## src/rtl/qspi_pkg.sv

```systemverilog
// Shared types and widths for the QSPI fetch scheduler.
//   QSPI_ADDR_W   flash byte-address width
//   QSPI_DATA_W   fetch result width
//   fetch_state_t scheduler FSM state
package qspi_pkg;

  localparam int unsigned QSPI_ADDR_W = 24;
  localparam int unsigned QSPI_DATA_W = 32;

  typedef enum logic [1:0] {
    IDLE,
    PEND,
    WAIT
  } fetch_state_t;

endpackage

```

## src/rtl/rr_arbiter.sv

```systemverilog
// Combinational round-robin arbiter.
//   i_req  request vector
//   i_ptr  index of the last winner; priority starts at i_ptr+1
//   o_gnt  one-hot grant, all-zero when no request
module rr_arbiter #(
  parameter int unsigned NREQ = 2
) (
  input  logic [NREQ-1:0]         i_req,
  input  logic [$clog2(NREQ)-1:0] i_ptr,
  output logic [NREQ-1:0]         o_gnt
);

  localparam int unsigned IdW = $clog2(NREQ);

  logic [IdW-1:0] w_idx;
  logic           w_found;

  // Walk the ring starting just after the pointer; first requester wins.
  always_comb begin
    o_gnt   = '0;
    w_found = 1'b0;
    w_idx   = '0;
    for (int unsigned i = 1; i <= NREQ; i++) begin
      w_idx = IdW'((32'(i_ptr) + i) % NREQ);
      if (!w_found && i_req[w_idx]) begin
        o_gnt[w_idx] = 1'b1;
        w_found      = 1'b1;
      end
    end
  end

endmodule

```

## src/rtl/qspi_fetch_scheduler.sv

```systemverilog
// Shares the qspi_top word-fetch path between NREQ requesters. One request
// is latched at a time, issued only while fetch_window is high, and its
// result returned after FETCH_LATENCY cycles. A window drop during the wait
// aborts the attempt; after MAX_RETRIES aborts an error response is sent.
//   clk, rst_n              clock, async active-low reset
//   req, req_addr           per-requester request level and byte address
//   ack                     one-hot capture pulse
//   rsp_valid/id/data/err   response pulse, owner, data, retries-exhausted
//   fetch_window            fetches allowed while high
//   fetch, fetch_addr       fetch pulse and held address to qspi_top
//   fetch_result            data from qspi_top
//   busy                    a request is latched
module qspi_fetch_scheduler
  import qspi_pkg::*;
#(
  parameter int unsigned NREQ          = 2,
  parameter int unsigned FETCH_LATENCY = 24,
  parameter int unsigned MAX_RETRIES   = 3
) (
  input  logic                                clk,
  input  logic                                rst_n,
  input  logic [NREQ-1:0]                     req,
  input  logic [NREQ-1:0][QSPI_ADDR_W-1:0]    req_addr,
  output logic [NREQ-1:0]                     ack,
  output logic                                rsp_valid,
  output logic [$clog2(NREQ)-1:0]             rsp_id,
  output logic [QSPI_DATA_W-1:0]              rsp_data,
  output logic                                rsp_err,
  input  logic                                fetch_window,
  output logic                                fetch,
  output logic [QSPI_ADDR_W-1:0]              fetch_addr,
  input  logic [QSPI_DATA_W-1:0]              fetch_result,
  output logic                                busy
);

  localparam int unsigned IdW  = $clog2(NREQ);
  localparam int unsigned CntW = $clog2(FETCH_LATENCY + 1);
  localparam int unsigned RtyW = $clog2(MAX_RETRIES + 1);

  fetch_state_t r_state, w_state_d;

  logic [IdW-1:0]         r_ptr, w_ptr_d;
  logic [IdW-1:0]         r_rsp_id, w_rsp_id_d;
  logic [CntW-1:0]        r_cnt, w_cnt_d;
  logic [RtyW-1:0]        r_rty, w_rty_d, w_rty_inc;
  logic [NREQ-1:0]        r_ack, w_ack_d;
  logic                   r_fetch, w_fetch_d;
  logic [QSPI_ADDR_W-1:0] r_fetch_addr, w_fetch_addr_d;
  logic                   r_rsp_valid, w_rsp_valid_d;
  logic                   r_rsp_err, w_rsp_err_d;
  logic [QSPI_DATA_W-1:0] r_rsp_data, w_rsp_data_d;

  logic [NREQ-1:0]        w_gnt;
  logic [IdW-1:0]         w_win;

  rr_arbiter #(
    .NREQ (NREQ)
  ) u_arb (
    .i_req (req),
    .i_ptr (r_ptr),
    .o_gnt (w_gnt)
  );

  always_comb begin
    w_win = '0;
    for (int unsigned i = 0; i < NREQ; i++) begin
      if (w_gnt[i]) w_win = IdW'(i);
    end
  end

  always_comb begin
    w_state_d      = r_state;
    w_ptr_d        = r_ptr;
    w_rsp_id_d     = r_rsp_id;
    w_cnt_d        = r_cnt;
    w_rty_d        = r_rty;
    w_ack_d        = '0;
    w_fetch_d      = 1'b0;
    w_fetch_addr_d = r_fetch_addr;
    w_rsp_valid_d  = 1'b0;
    w_rsp_err_d    = 1'b0;
    w_rsp_data_d   = r_rsp_data;
    w_rty_inc      = (r_rty == RtyW'(MAX_RETRIES)) ? r_rty : r_rty + RtyW'(1);

    unique case (r_state)
      IDLE: begin
        if (|req) begin
          w_ack_d        = w_gnt;
          w_ptr_d        = w_win;
          w_rsp_id_d     = w_win;
          w_fetch_addr_d = req_addr[w_win];
          w_rty_d        = '0;
          w_state_d      = PEND;
        end
      end
      PEND: begin
        if (fetch_window) begin
          w_fetch_d = 1'b1;
          w_cnt_d   = CntW'(FETCH_LATENCY);
          w_state_d = WAIT;
        end
      end
      WAIT: begin
        // Hold the count during the fetch pulse so it reaches 1 in exactly
        // the cycle fetch_result becomes valid.
        if (!r_fetch && (r_cnt != '0)) w_cnt_d = r_cnt - CntW'(1);
        if (!fetch_window) begin
          w_rty_d = w_rty_inc;
          if (w_rty_inc == RtyW'(MAX_RETRIES)) begin
            w_rsp_valid_d = 1'b1;
            w_rsp_err_d   = 1'b1;
            w_rsp_data_d  = '0;
            w_state_d     = IDLE;
          end else begin
            w_state_d = PEND;
          end
        end else if (r_cnt == CntW'(1)) begin
          w_rsp_valid_d = 1'b1;
          w_rsp_data_d  = fetch_result;
          w_state_d     = IDLE;
        end
      end
      default: w_state_d = IDLE;
    endcase
  end

  always_ff @(posedge clk or negedge rst_n) begin
    if (!rst_n) begin
      r_state      <= IDLE;
      r_ptr        <= IdW'(NREQ - 1);
      r_rsp_id     <= '0;
      r_cnt        <= '0;
      r_rty        <= '0;
      r_ack        <= '0;
      r_fetch      <= 1'b0;
      r_fetch_addr <= '0;
      r_rsp_valid  <= 1'b0;
      r_rsp_err    <= 1'b0;
      r_rsp_data   <= '0;
    end else begin
      r_state      <= w_state_d;
      r_ptr        <= w_ptr_d;
      r_rsp_id     <= w_rsp_id_d;
      r_cnt        <= w_cnt_d;
      r_rty        <= w_rty_d;
      r_ack        <= w_ack_d;
      r_fetch      <= w_fetch_d;
      r_fetch_addr <= w_fetch_addr_d;
      r_rsp_valid  <= w_rsp_valid_d;
      r_rsp_err    <= w_rsp_err_d;
      r_rsp_data   <= w_rsp_data_d;
    end
  end

  assign ack        = r_ack;
  assign fetch      = r_fetch;
  assign fetch_addr = r_fetch_addr;
  assign rsp_valid  = r_rsp_valid;
  assign rsp_err    = r_rsp_err;
  assign rsp_data   = r_rsp_data;
  assign rsp_id     = r_rsp_id;
  assign busy       = (r_state != IDLE);

endmodule

```

## config.mk

```make
export PLATFORM = ihp-sg13g2
export DESIGN_NAME = qspi_fetch_scheduler
export DESIGN_NICKNAME = d
export VERILOG_FILES = /design/src/rtl/qspi_pkg.sv /design/src/rtl/rr_arbiter.sv /design/src/rtl/qspi_fetch_scheduler.sv
export SDC_FILE = /design/constraint.sdc
export NUM_CORES = 1
export LEC_CHECK = 0
export ABC_AREA = 1
export BUFFER_PORTS_ARGS = -buffer_cell sg13g2_buf_4
export CAP_MARGIN = 0
export CELL_PAD_IN_SITES_DETAIL_PLACEMENT = 0
export CELL_PAD_IN_SITES_GLOBAL_PLACEMENT = 1
export CORE_MARGIN = 25
export CORE_UTILIZATION = 35
export DETAILED_ROUTE_END_ITERATION = 6
export GPL_TIMING_DRIVEN = 0
export PLACE_DENSITY_LB_ADDON = 0.15
export REMOVE_ABC_BUFFERS = 1
export SLEW_MARGIN = 20
export SYNTH_ARGS = -nofsm -noshare
export SYNTH_HDL_FRONTEND = slang
export SYNTH_SLANG_ARGS = --single-unit
```

## constraint.sdc

```tcl
create_clock -name clk -period 1 [get_ports clk]
set_input_delay 0.05 -clock clk [delete_from_list [all_inputs] [get_ports clk]]
set_output_delay 0.05 -clock clk [all_outputs]
set_load 0.03 [all_outputs]
```

==> results_dict.tcl, run 1 <==
set metrics [dict create \
    status "finished with violations" \
    violations "fanout limit, setup timing" \
    gp_routability_congestion 0.5717 \
    grt_pass1_wl_mm 28.13 \
    post-route-min-period_ns 1.072 \
    synth_top_area_cell "dfrbpq_1" \
    path_buf_inv 3 \
    mappedNetlistArea_mm2 0.006211 \
    root_buffer "buf_4" \
    ant_nets 0 \
    chipWidth_um 183.2 \
    timing.critical_path.cells "nor2_2 -> nand3_1 -> nand2_2 -> buf_8 -> nand3_1 -> buf_4 -> buf_8 -> nand2_1 -> nand2_1" \
    critical_path_required_ns 1.21 \
    report.final.hold_viol_count 0 \
    totalPowerFinal_uw 13380 \
    yosys_synthesis_warning_count 1 \
    drv_fanout 1 \
    layout-drive-gt1-share_pct 34.43 \
    drt-total-wl_mm 18.65 \
    worst_path_largest_cell_delay_ns 0.19 \
    clock_tree.htree_level_count 4 \
    die_height_um 183.2 \
    worst_hold_path_type "primary input to flop" \
    insertion_delay_ns 0.33 \
    worst_path_dominant_cell_family "simple AND/OR/NAND/NOR gates" \
    yosys.cell_types.count 19 \
    drt_pass1_iterations 4 \
    antenna_cells_inserted 0 \
    final_net_count 776 \
    path_clk_slew_ns 0.03 \
    synth_top_flop_cell "dfrbpq_1" \
    initial_core_utilization_pct 36.48 \
    largest_voltage_drop_on_the_vdd_net_v 0.03066 \
    post-dp-hpwl_mm 13.91 \
    critPathCaptureType "flop" \
    clock_tree_from_tritoncts "built" \
    register_bit_total_from_synthesis 72 \
    most-common-layout-cells "buf_4 (152), nand2_1 (126), dlygate4sd3_1 (80), dfrbpq_1 (65), buf_1 (46)" \
    overflow 0 \
    area.growth.synth_to_final_pct 74.32 \
    post-route-drc-count 0 \
    setup_ws_ns -0.07201 \
    metal3_wirelength_mm 7.333 \
    worst-setup-path-type "flop to flop" \
    vias_per_cell 5.096 \
    num_io_pins 148 \
    power.leakage_uw 0.4935 \
    routed-via-count 3552 \
    synth_instances 394 \
    metal2_length_mm 11.27 \
    mostFrequentLayoutCell "buf_4" \
    number_of_antenna_violations_at_the_first_check_in_global_routing 0 \
    nFillCells 870 \
    cts_made_buffers 17 \
    timing.final.crit_share_pct 107.2 \
    power_per_cell_area_mw_per_mm2 1236 \
    row_count 34 \
    num_tap_cells 0 \
    post-synth-top-area-fraction_pct 56.80 \
    path_max_fanout 8 \
    dieArea_mm2 0.03357 \
    grt_util_all_layers_pct 7.559 \
    fmax_mhz 932.8 \
    largest_net_degree_at_the_start_of_global_routing 17 \
    initialDrtViolationCount 114 \
    worst_hold_slack_ns 0.03307 \
    syn_avg_cell_area_um2 15.76 \
    vias_in_the_first_global_route 3795 \
    placed_cell_area_mm2 0.008493 \
    fin_worst_skew_ns 0.003527 \
    final_core_utilization_pct 63.59 \
    timing.critical_path.from_type "flop" \
    final_cell_area_mm2 0.01083 \
    report.final.slew_viol_count 0 \
    report.final.setup_viol 33 \
    slowest_stage "dfrbpq_2" \
    wl_metal4_um 47 \
    core_area_mm2 0.01703 \
    worst_slew_margin_rel_pct 90.12 \
    tightestPinTransition_ns 0.2477 \
    unrepaired_setup_endpoints_after_global_routing "true" \
    max_cap_violations 0 \
    yosys-top-cells-area "dfrbpq_1 (57%), nand2_1 (18%), nand3b_1 (6.5%)" \
    synth_seq_area_share_pct 56.80 \
    io_buffer_count 147 \
    wirelength_per_cell_um 26.76 \
    setup-tns-final_ns -1.621 \
    worst-endpoint-arrival_ns 1.29 \
    clock_sink_count 72 \
    maximum_root_to_sink_buffer_count 2 \
]
logic make-up after synthesis:
logic type / synth area share [%]
and+or+nand+nor: 30.06
DFF: 56.80
buffers and inverters: 5.990
AOI/OAI and AO/OA: 6.914
xor gates and xnor gates: 0.2337
state kept, by name, summed over array words and instances, names as in the netlist:
signal and cells:
ack 2, rsp_valid 1, r_state 2, rsp_data 32, rsp_id 1, r_cnt 5
r_ptr 1, fetch 1, fetch_addr 24, r_rty 2, rsp_err 1
routing by layer:
layer | vias to the layer above | global-route usage [%] | share of wire, %
Metal1 | 1931 | - | -
Metal2 | 1604 | 20.67 | 60
Metal3 | 17 | 10.70 | 39
Metal4 | 0 | 0 | 0.25
Metal5 | - | 0 | 0
per-stage QoR:
| stage | cells | setup WS [ns] |
|---|---|---|
| after global placement | 518 | -1.765 |
| after floorplan | 371 | -0.7031 |
| after CTS | 695 | -0.08296 |
| after detailed placement | 567 | -0.5313 |
| after global routing | 697 | -0.1680 |
| final | 697 | -0.07201 |
cell usage after synthesis (2+ instances only):
master	n
nand2_1	158
dfrbpq_1	72
nand3b_1	32
inv_1	29
a21oi_1	20
nand3_1	20
a22oi_1	18
buf_1	13
nor2_1	7
buf_2	6
buf_4	4
nor2_2	4
o21ai_1	3
a21o_1	2
nor2b_1	2
tightest hold or removal path, cell delays in order:
cell and delay [ns]:
buf_4 0.06, nor2_1 0.05, a22oi_1 0.07, nand3_1 0.05, nand2_1 0.04
worst paths after layout:
path | startpoint | to | slack (ns) | depth (start not counted)
worst max-delay path | r_cnt[4] | rsp_data[4] | -0.07 | 9
worst min-delay path | req[0] | r_state[0] | 0.03 | 5
worst max register to register | r_cnt[4] | rsp_data[4] | -0.07 | 9
worst min register to register | rsp_data[21] | rsp_data[21] | 0.29 | 2
max in group asynchronous | rst_n | fetch_addr[6] | 0.37 | 4
min in group asynchronous | rst_n | fetch_addr[22] | 0.08 | 2
final cells by class:
cell class	instances	area (um2)	share of cell area [%]
clock inverter	8	43.55	0.4022
clock buffer	17	391.9	3.620
inverter	30	170.6	1.575
sequential	72	3540	32.70
multi-input combinational	269	2435	22.49
timing repair buffer	301	4246	39.22
power breakdown:
part	switching [uW]	internal [uW]
clock network	815	1230
logic	2760	2430
registers	489	5660
repair_timing:
item / in CTS / in global routing
setup buffers: 29 / 10
pin swaps: 6 / 6
endpoints found under the hold margin: 56 / 0
hold buffers: 80 / 0
gates cloned: 0 / 0
endpoints found under the setup margin: 67 / 67
resized for setup: 79 / 22
No activity file was read; power rests on OpenSTA's default activity.
==> run 2, diff against run 1 <==
--- a/config.mk
+++ b/config.mk
@@ -14,7 +14,7 @@
 export CORE_UTILIZATION = 35
 export DETAILED_ROUTE_END_ITERATION = 6
 export GPL_TIMING_DRIVEN = 0
-export PLACE_DENSITY_LB_ADDON = 0.15
+export PLACE_DENSITY_LB_ADDON = 0.1
 export REMOVE_ABC_BUFFERS = 1
 export SLEW_MARGIN = 20
 export SYNTH_ARGS = -nofsm -noshare
==> constraint.sdc (replaced) <==
create_clock -name clk -period 1.15 [get_ports clk]
set_input_delay 0.0575 -clock clk [delete_from_list [all_inputs] [get_ports clk]]
set_output_delay 0.0575 -clock clk [all_outputs]
set_load 0.03 [all_outputs]
==> results_dict.tcl, run 2 (synthesized netlist as in run 1, its figures left out) <==
set metrics [dict create \
    status "finished with violations" \
    violations "fanout limit" \
    power_per_cell_area_mw_per_mm2 1068 \
    grt_pass1_wl_mm 27.21 \
    setup_ws_ns 0.06354 \
    fin_worst_skew_ns 0.004777 \
    clock_tree.htree_level_count 4 \
    antenna_cells_inserted 0 \
    insertion_delay_ns 0.34 \
    totalPowerFinal_uw 11550 \
    drt_pass1_iterations 4 \
    ant_nets 0 \
    path_clk_slew_ns 0.03 \
    worst-setup-path-type "flop to flop" \
    critical-path-top-cell-by-count "nand2_2" \
    fmax_mhz 920.4 \
    slowest_stage "dfrbpq_2" \
    area.growth.synth_to_final_pct 74.09 \
    place_ws_ns -0.4207 \
    num_io_pins 148 \
    chipWidth_um 183.2 \
    mostFrequentLayoutCell "buf_4" \
    largest_voltage_drop_on_the_vdd_net_v 0.01653 \
    post-route-min-period_ns 1.086 \
    drt-total-wl_mm 18.44 \
    max_ffs_per_register 32 \
    timing.final.crit_share_pct 94.47 \
    gp_routability_congestion 0.5775 \
    report.final.hold_viol_count 0 \
    worst_path_largest_cell_delay_ns 0.19 \
    vias_per_cell 5.154 \
    vias_in_the_first_global_route 3775 \
    initialDrtViolationCount 133 \
    routed-via-count 3582 \
    placed_cells_incl_taps 566 \
    clock_sink_count 72 \
    power.leakage_uw 0.4951 \
    worst-endpoint-arrival_ns 1.30 \
    grt_util_all_layers_pct 7.389 \
    post-dp-hpwl_mm 13.64 \
    tightestPinTransition_ns 0.2410 \
    worst_slew_margin_rel_pct 90.39 \
    post-route-drc-count 0 \
    die_height_um 183.2 \
    row_count 34 \
    most-common-layout-cells "buf_4 (151), nand2_1 (125), dlygate4sd3_1 (80), dfrbpq_1 (66), buf_1 (47)" \
    report.final.setup_viol 0 \
    number_of_antenna_violations_at_the_first_check_in_global_routing 0 \
    maximum_root_to_sink_buffer_count 2 \
    worst_hold_path_type "primary input to flop" \
    num_tap_cells 0 \
    critPathCaptureType "flop" \
    wirelength_per_cell_um 26.54 \
    layout-drive-gt1-share_pct 33.96 \
    overflow 0 \
    root_buffer "buf_4" \
    io_buffer_count 147 \
    drv_fanout 1 \
    cts_made_buffers 17 \
    critical_path_required_ns 1.37 \
    clock_tree_from_tritoncts "built" \
    final_cell_area_mm2 0.01081 \
    final_net_count 774 \
    timing.critical_path.from_type "flop" \
    timing.critical_path.cells "nor2_2 -> nand3_1 -> nand2_2 -> buf_8 -> nand3_1 -> buf_2 -> buf_8 -> buf_16 -> nand2_2 -> nand2_2" \
    unrepaired_setup_endpoints_after_global_routing "true" \
    core_area_mm2 0.01703 \
    largest_net_degree_at_the_start_of_global_routing 17 \
    path_max_fanout 6 \
    report.final.slew_viol_count 0 \
    dieArea_mm2 0.03357 \
    placed_cell_area_mm2 0.008486 \
    fin_cells 695 \
    setup-tns-final_ns 0 \
    initial_core_utilization_pct 36.48 \
    max_cap_violations 0 \
]
run 2: changes by cell type in the layout (fill, tap and decap cells not counted), sizes merged:
cell,change
buf,-2
run 2: critical path, delay by kind of cell, from the launching register on:
| kind | cells | cell delay [ns] |
|---|---|---|
| simple gates | 6 | 0.42 |
| buf+inv | 4 | 0.35 |
| flops | 1 | 0.19 |
run 2: path summary, 6_finish.rpt:
path	slack, ns	startpoint	endpoint	cells past startpoint
worst max-delay path	0.06	r_cnt[3]	rsp_data[21]	10
worst min register to register	0.29	rsp_data[8]	rsp_data[8]	2
min in group asynchronous	0.26	rst_n	fetch_addr[17]	3
worst min-delay path	0.05	req[0]	r_state[0]	5
worst max register to register	0.06	r_cnt[3]	rsp_data[21]	10
max in group asynchronous	0.52	rst_n	rsp_data[27]	4
run 2: layout make-up:
cell class / instances / area, um2
Multi-Input combinational cell: 269 / 2439
Inverter: 30 / 165.1
Clock inverter: 8 / 43.55
Sequential cell: 72 / 3538
Timing Repair Buffer: 299 / 4235
Fill cell: 863 / 6214
Clock buffer: 17 / 391.9
run 2: timing repair:
item	in CTS	in global routing
setup endpoints to repair	61	52
cloned	0	0
setup buffers	16	12
endpoints found under the hold margin	56	0
hold buffers	80	0
resized for setup	27	60
pin swaps	5	6
run 2: metal layers:
layer	GRT usage [%]	routed length, um	share of wire, %	vias up
Metal1	-	-	-	1926
Metal4	0	360	2.0	0
Metal2	19.12	10160	55	1606
Metal5	0	0	0	-
Metal3	11.30	7925	43	50
run 2: report_power, final:
group	switching (uW)	internal [uW]
clock	707	1070
combinational	2400	2040
sequential	412	4920
run 2: per-stage QoR:
stage	hold WS (ns)	utilization, %
finish	0.05127	63.50
global route	0.03358	63.50
CTS	0.04238	61.27
detailed placement	0.2374	49.84
global placement	0.2302	47.79
floorplan	0.1545	-
==> run 3, diff against run 2 <==
--- a/config.mk
+++ b/config.mk
@@ -11,7 +11,7 @@
 export CELL_PAD_IN_SITES_DETAIL_PLACEMENT = 0
 export CELL_PAD_IN_SITES_GLOBAL_PLACEMENT = 1
 export CORE_MARGIN = 25
-export CORE_UTILIZATION = 35
+export CORE_UTILIZATION = 34
 export DETAILED_ROUTE_END_ITERATION = 6
 export GPL_TIMING_DRIVEN = 0
 export PLACE_DENSITY_LB_ADDON = 0.1
==> constraint.sdc (replaced) <==
create_clock -name clk -period 0.9 [get_ports clk]
set_input_delay 0.045 -clock clk [delete_from_list [all_inputs] [get_ports clk]]
set_output_delay 0.045 -clock clk [all_outputs]
set_load 0.03 [all_outputs]
==> results_dict.tcl, run 3 (synthesized netlist as in run 1, its figures left out) <==
set metrics [dict create \
    status "finished with violations" \
    violations "fanout limit, setup timing" \
    timing.final.crit_share_pct 123.5 \
    grt_util_all_layers_pct 7.641 \
    report.final.hold_viol_count 0 \
    post-route-drc-count 0 \
    worst-setup-path-type "flop to flop" \
    die_height_um 185.2 \
    multiInputGateArea_mm2 0.002629 \
    dieArea_mm2 0.03428 \
    cts_made_buffers 17 \
    clock_sink_count 72 \
    clock_tree_from_tritoncts "built" \
    r2r-end "rsp_data[31]" \
    vias_in_the_first_global_route 3927 \
    hold_depth 5 \
    critical_path_required_ns 1.11 \
    power_per_cell_area_mw_per_mm2 1368 \
    number_of_antenna_violations_at_the_first_check_in_global_routing 0 \
    timing.critical_path.from_type "flop" \
    initialDrtViolationCount 168 \
    timing.critical_path.cells "nor2_1 -> nand3_1 -> nand2_2 -> buf_8 -> nand3_1 -> buf_4 -> buf_8 -> buf_16 -> nand2_2 -> nand2_2" \
    worst_path_largest_cell_delay_ns 0.19 \
    nFillCells 860 \
    io_buffer_count 147 \
    final_net_count 792 \
    path_clk_slew_ns 0.03 \
    slowest_stage "dfrbpq_2" \
    clock_tree.htree_level_count 4 \
    worst_hold_slack_ns 0.04343 \
    setup_ws_ns -0.2118 \
    r2r_start "r_cnt[2]" \
    worst-endpoint-arrival_ns 1.33 \
    largest_voltage_drop_on_the_vdd_net_v 0.04801 \
    unrepaired_setup_endpoints_after_global_routing "true" \
    report.final.setup_viol 67 \
    metal2_length_mm 11.63 \
    whs_endpoint "r_state[0]" \
    final_core_utilization_pct 65.55 \
    maximum_root_to_sink_buffer_count 2 \
    max_ffs_per_register 32 \
    core_area_mm2 0.01778 \
    hold_path.startpoint "req[0]" \
    antenna_cells_inserted 0 \
    routed-via-count 3706 \
    wirelength_per_cell_um 27.82 \
    worst_hold_path_type "primary input to flop" \
    number_of_cell_instances_on_the_worst_register_to_register_path 10 \
    gp_routability_congestion 0.5572 \
    row_count 35 \
    report.final.slew_viol_count 0 \
    chipWidth_um 185.2 \
    post-dp-hpwl_mm 13.99 \
    overflow 0 \
    highest_layer "Metal4" \
    critical-path-top-cell-by-count "nand2_2" \
    num_tap_cells 0 \
    vias_per_cell 5.198 \
    reg2reg_setup_slack_ns -0.21 \
    power.leakage_uw 0.5113 \
    most-common-layout-cells "buf_4 (152), nand2_1 (95), dlygate4sd3_1 (80), dfrbpq_1 (65), nand2_2 (64)" \
    max_cap_violations 0 \
    largest_net_degree_at_the_start_of_global_routing 17 \
    post-route-min-period_ns 1.112 \
    critPathCaptureType "flop" \
    ff_latch_area_mm2 0.003540 \
    worst_slew_margin_rel_pct 90.20 \
    area.growth.synth_to_final_pct 87.67 \
    initial_core_utilization_pct 34.93 \
    fin_worst_skew_ns 0.005482 \
    path_max_fanout 8 \
    num_io_pins 148 \
    fmax_mhz 899.5 \
    grt_pass1_wl_mm 28.69 \
    wl_metal4_um 295 \
    metal3_wirelength_mm 7.917 \
    root_buffer "buf_4" \
    drt-total-wl_mm 19.84 \
    insertion_delay_ns 0.33 \
    drt_pass1_iterations 4 \
    tightestPinTransition_ns 0.2458 \
    setup-tns-final_ns -7.688 \
    layout-drive-gt1-share_pct 43.20 \
    ant_nets 0 \
    mostFrequentLayoutCell "buf_4" \
    drv_fanout 1 \
]
-- run 3: worst max-delay path: cells and delay by family (launching register included) --
kind	cells	cell delay [ns]
buffers and inverters	4	0.37
and+or+nand+nor	6	0.44
DFF	1	0.19
-- run 3: area by class of cell --
type / count / area share (%)
clock inverters: 8 / 0.3736
multi-input cells: 269 / 22.56
inverters: 30 / 1.619
flip-flops and latches: 72 / 30.37
clock buffers: 17 / 3.362
repair buffers: 317 / 41.72
-- run 3: per-stage QoR --
stage | worst slack [ns] | cells | cell area (um2) | total power [uW]
2_1_floorplan | -0.8031 | 371 | 6004 | 9306
3_3_place_gp | -1.814 | 518 | 8138 | 11540
3_5_place_dp | -0.6729 | 565 | 8479 | 11810
4_1_cts | -0.2413 | 696 | 10820 | 15020
5_1_grt | -0.3095 | 713 | 11660 | 16750
6_report | -0.2118 | 713 | 11660 | 15950
-- run 3: power breakdown --
part	switching [uW]	internal (uW)
logic	3380	3430
registers	556	6290
clock network	929	1360
total	4860	11100
-- run 3: worst max-delay path by stage --
stage                from       endpoint  slack [ns]
2_1_floorplan  r_state[1]    rsp_data[0]       -0.80
3_3_place_gp   r_state[1]   rsp_data[29]       -1.81
3_5_place_dp        r_ptr  fetch_addr[6]       -0.67
4_1_cts          r_cnt[4]   rsp_data[23]       -0.24
5_1_grt          r_cnt[3]   rsp_data[12]       -0.31
6_report         r_cnt[2]   rsp_data[31]       -0.21
-- run 3: routing by layer --
layer,vias up,GRT usage (%)
Metal5,-,0
Metal4,0,0.1849
Metal3,39,11.15
Metal2,1703,20.30
Metal1,1964,-
-- run 3: what timing repair did --
action	CTS	global route
pin swaps	8	15
endpoints found under the hold margin	56	0
setup buffers	33	24
hold buffers	80	0
gates resized for setup	96	104
endpoints found under the setup margin	71	71
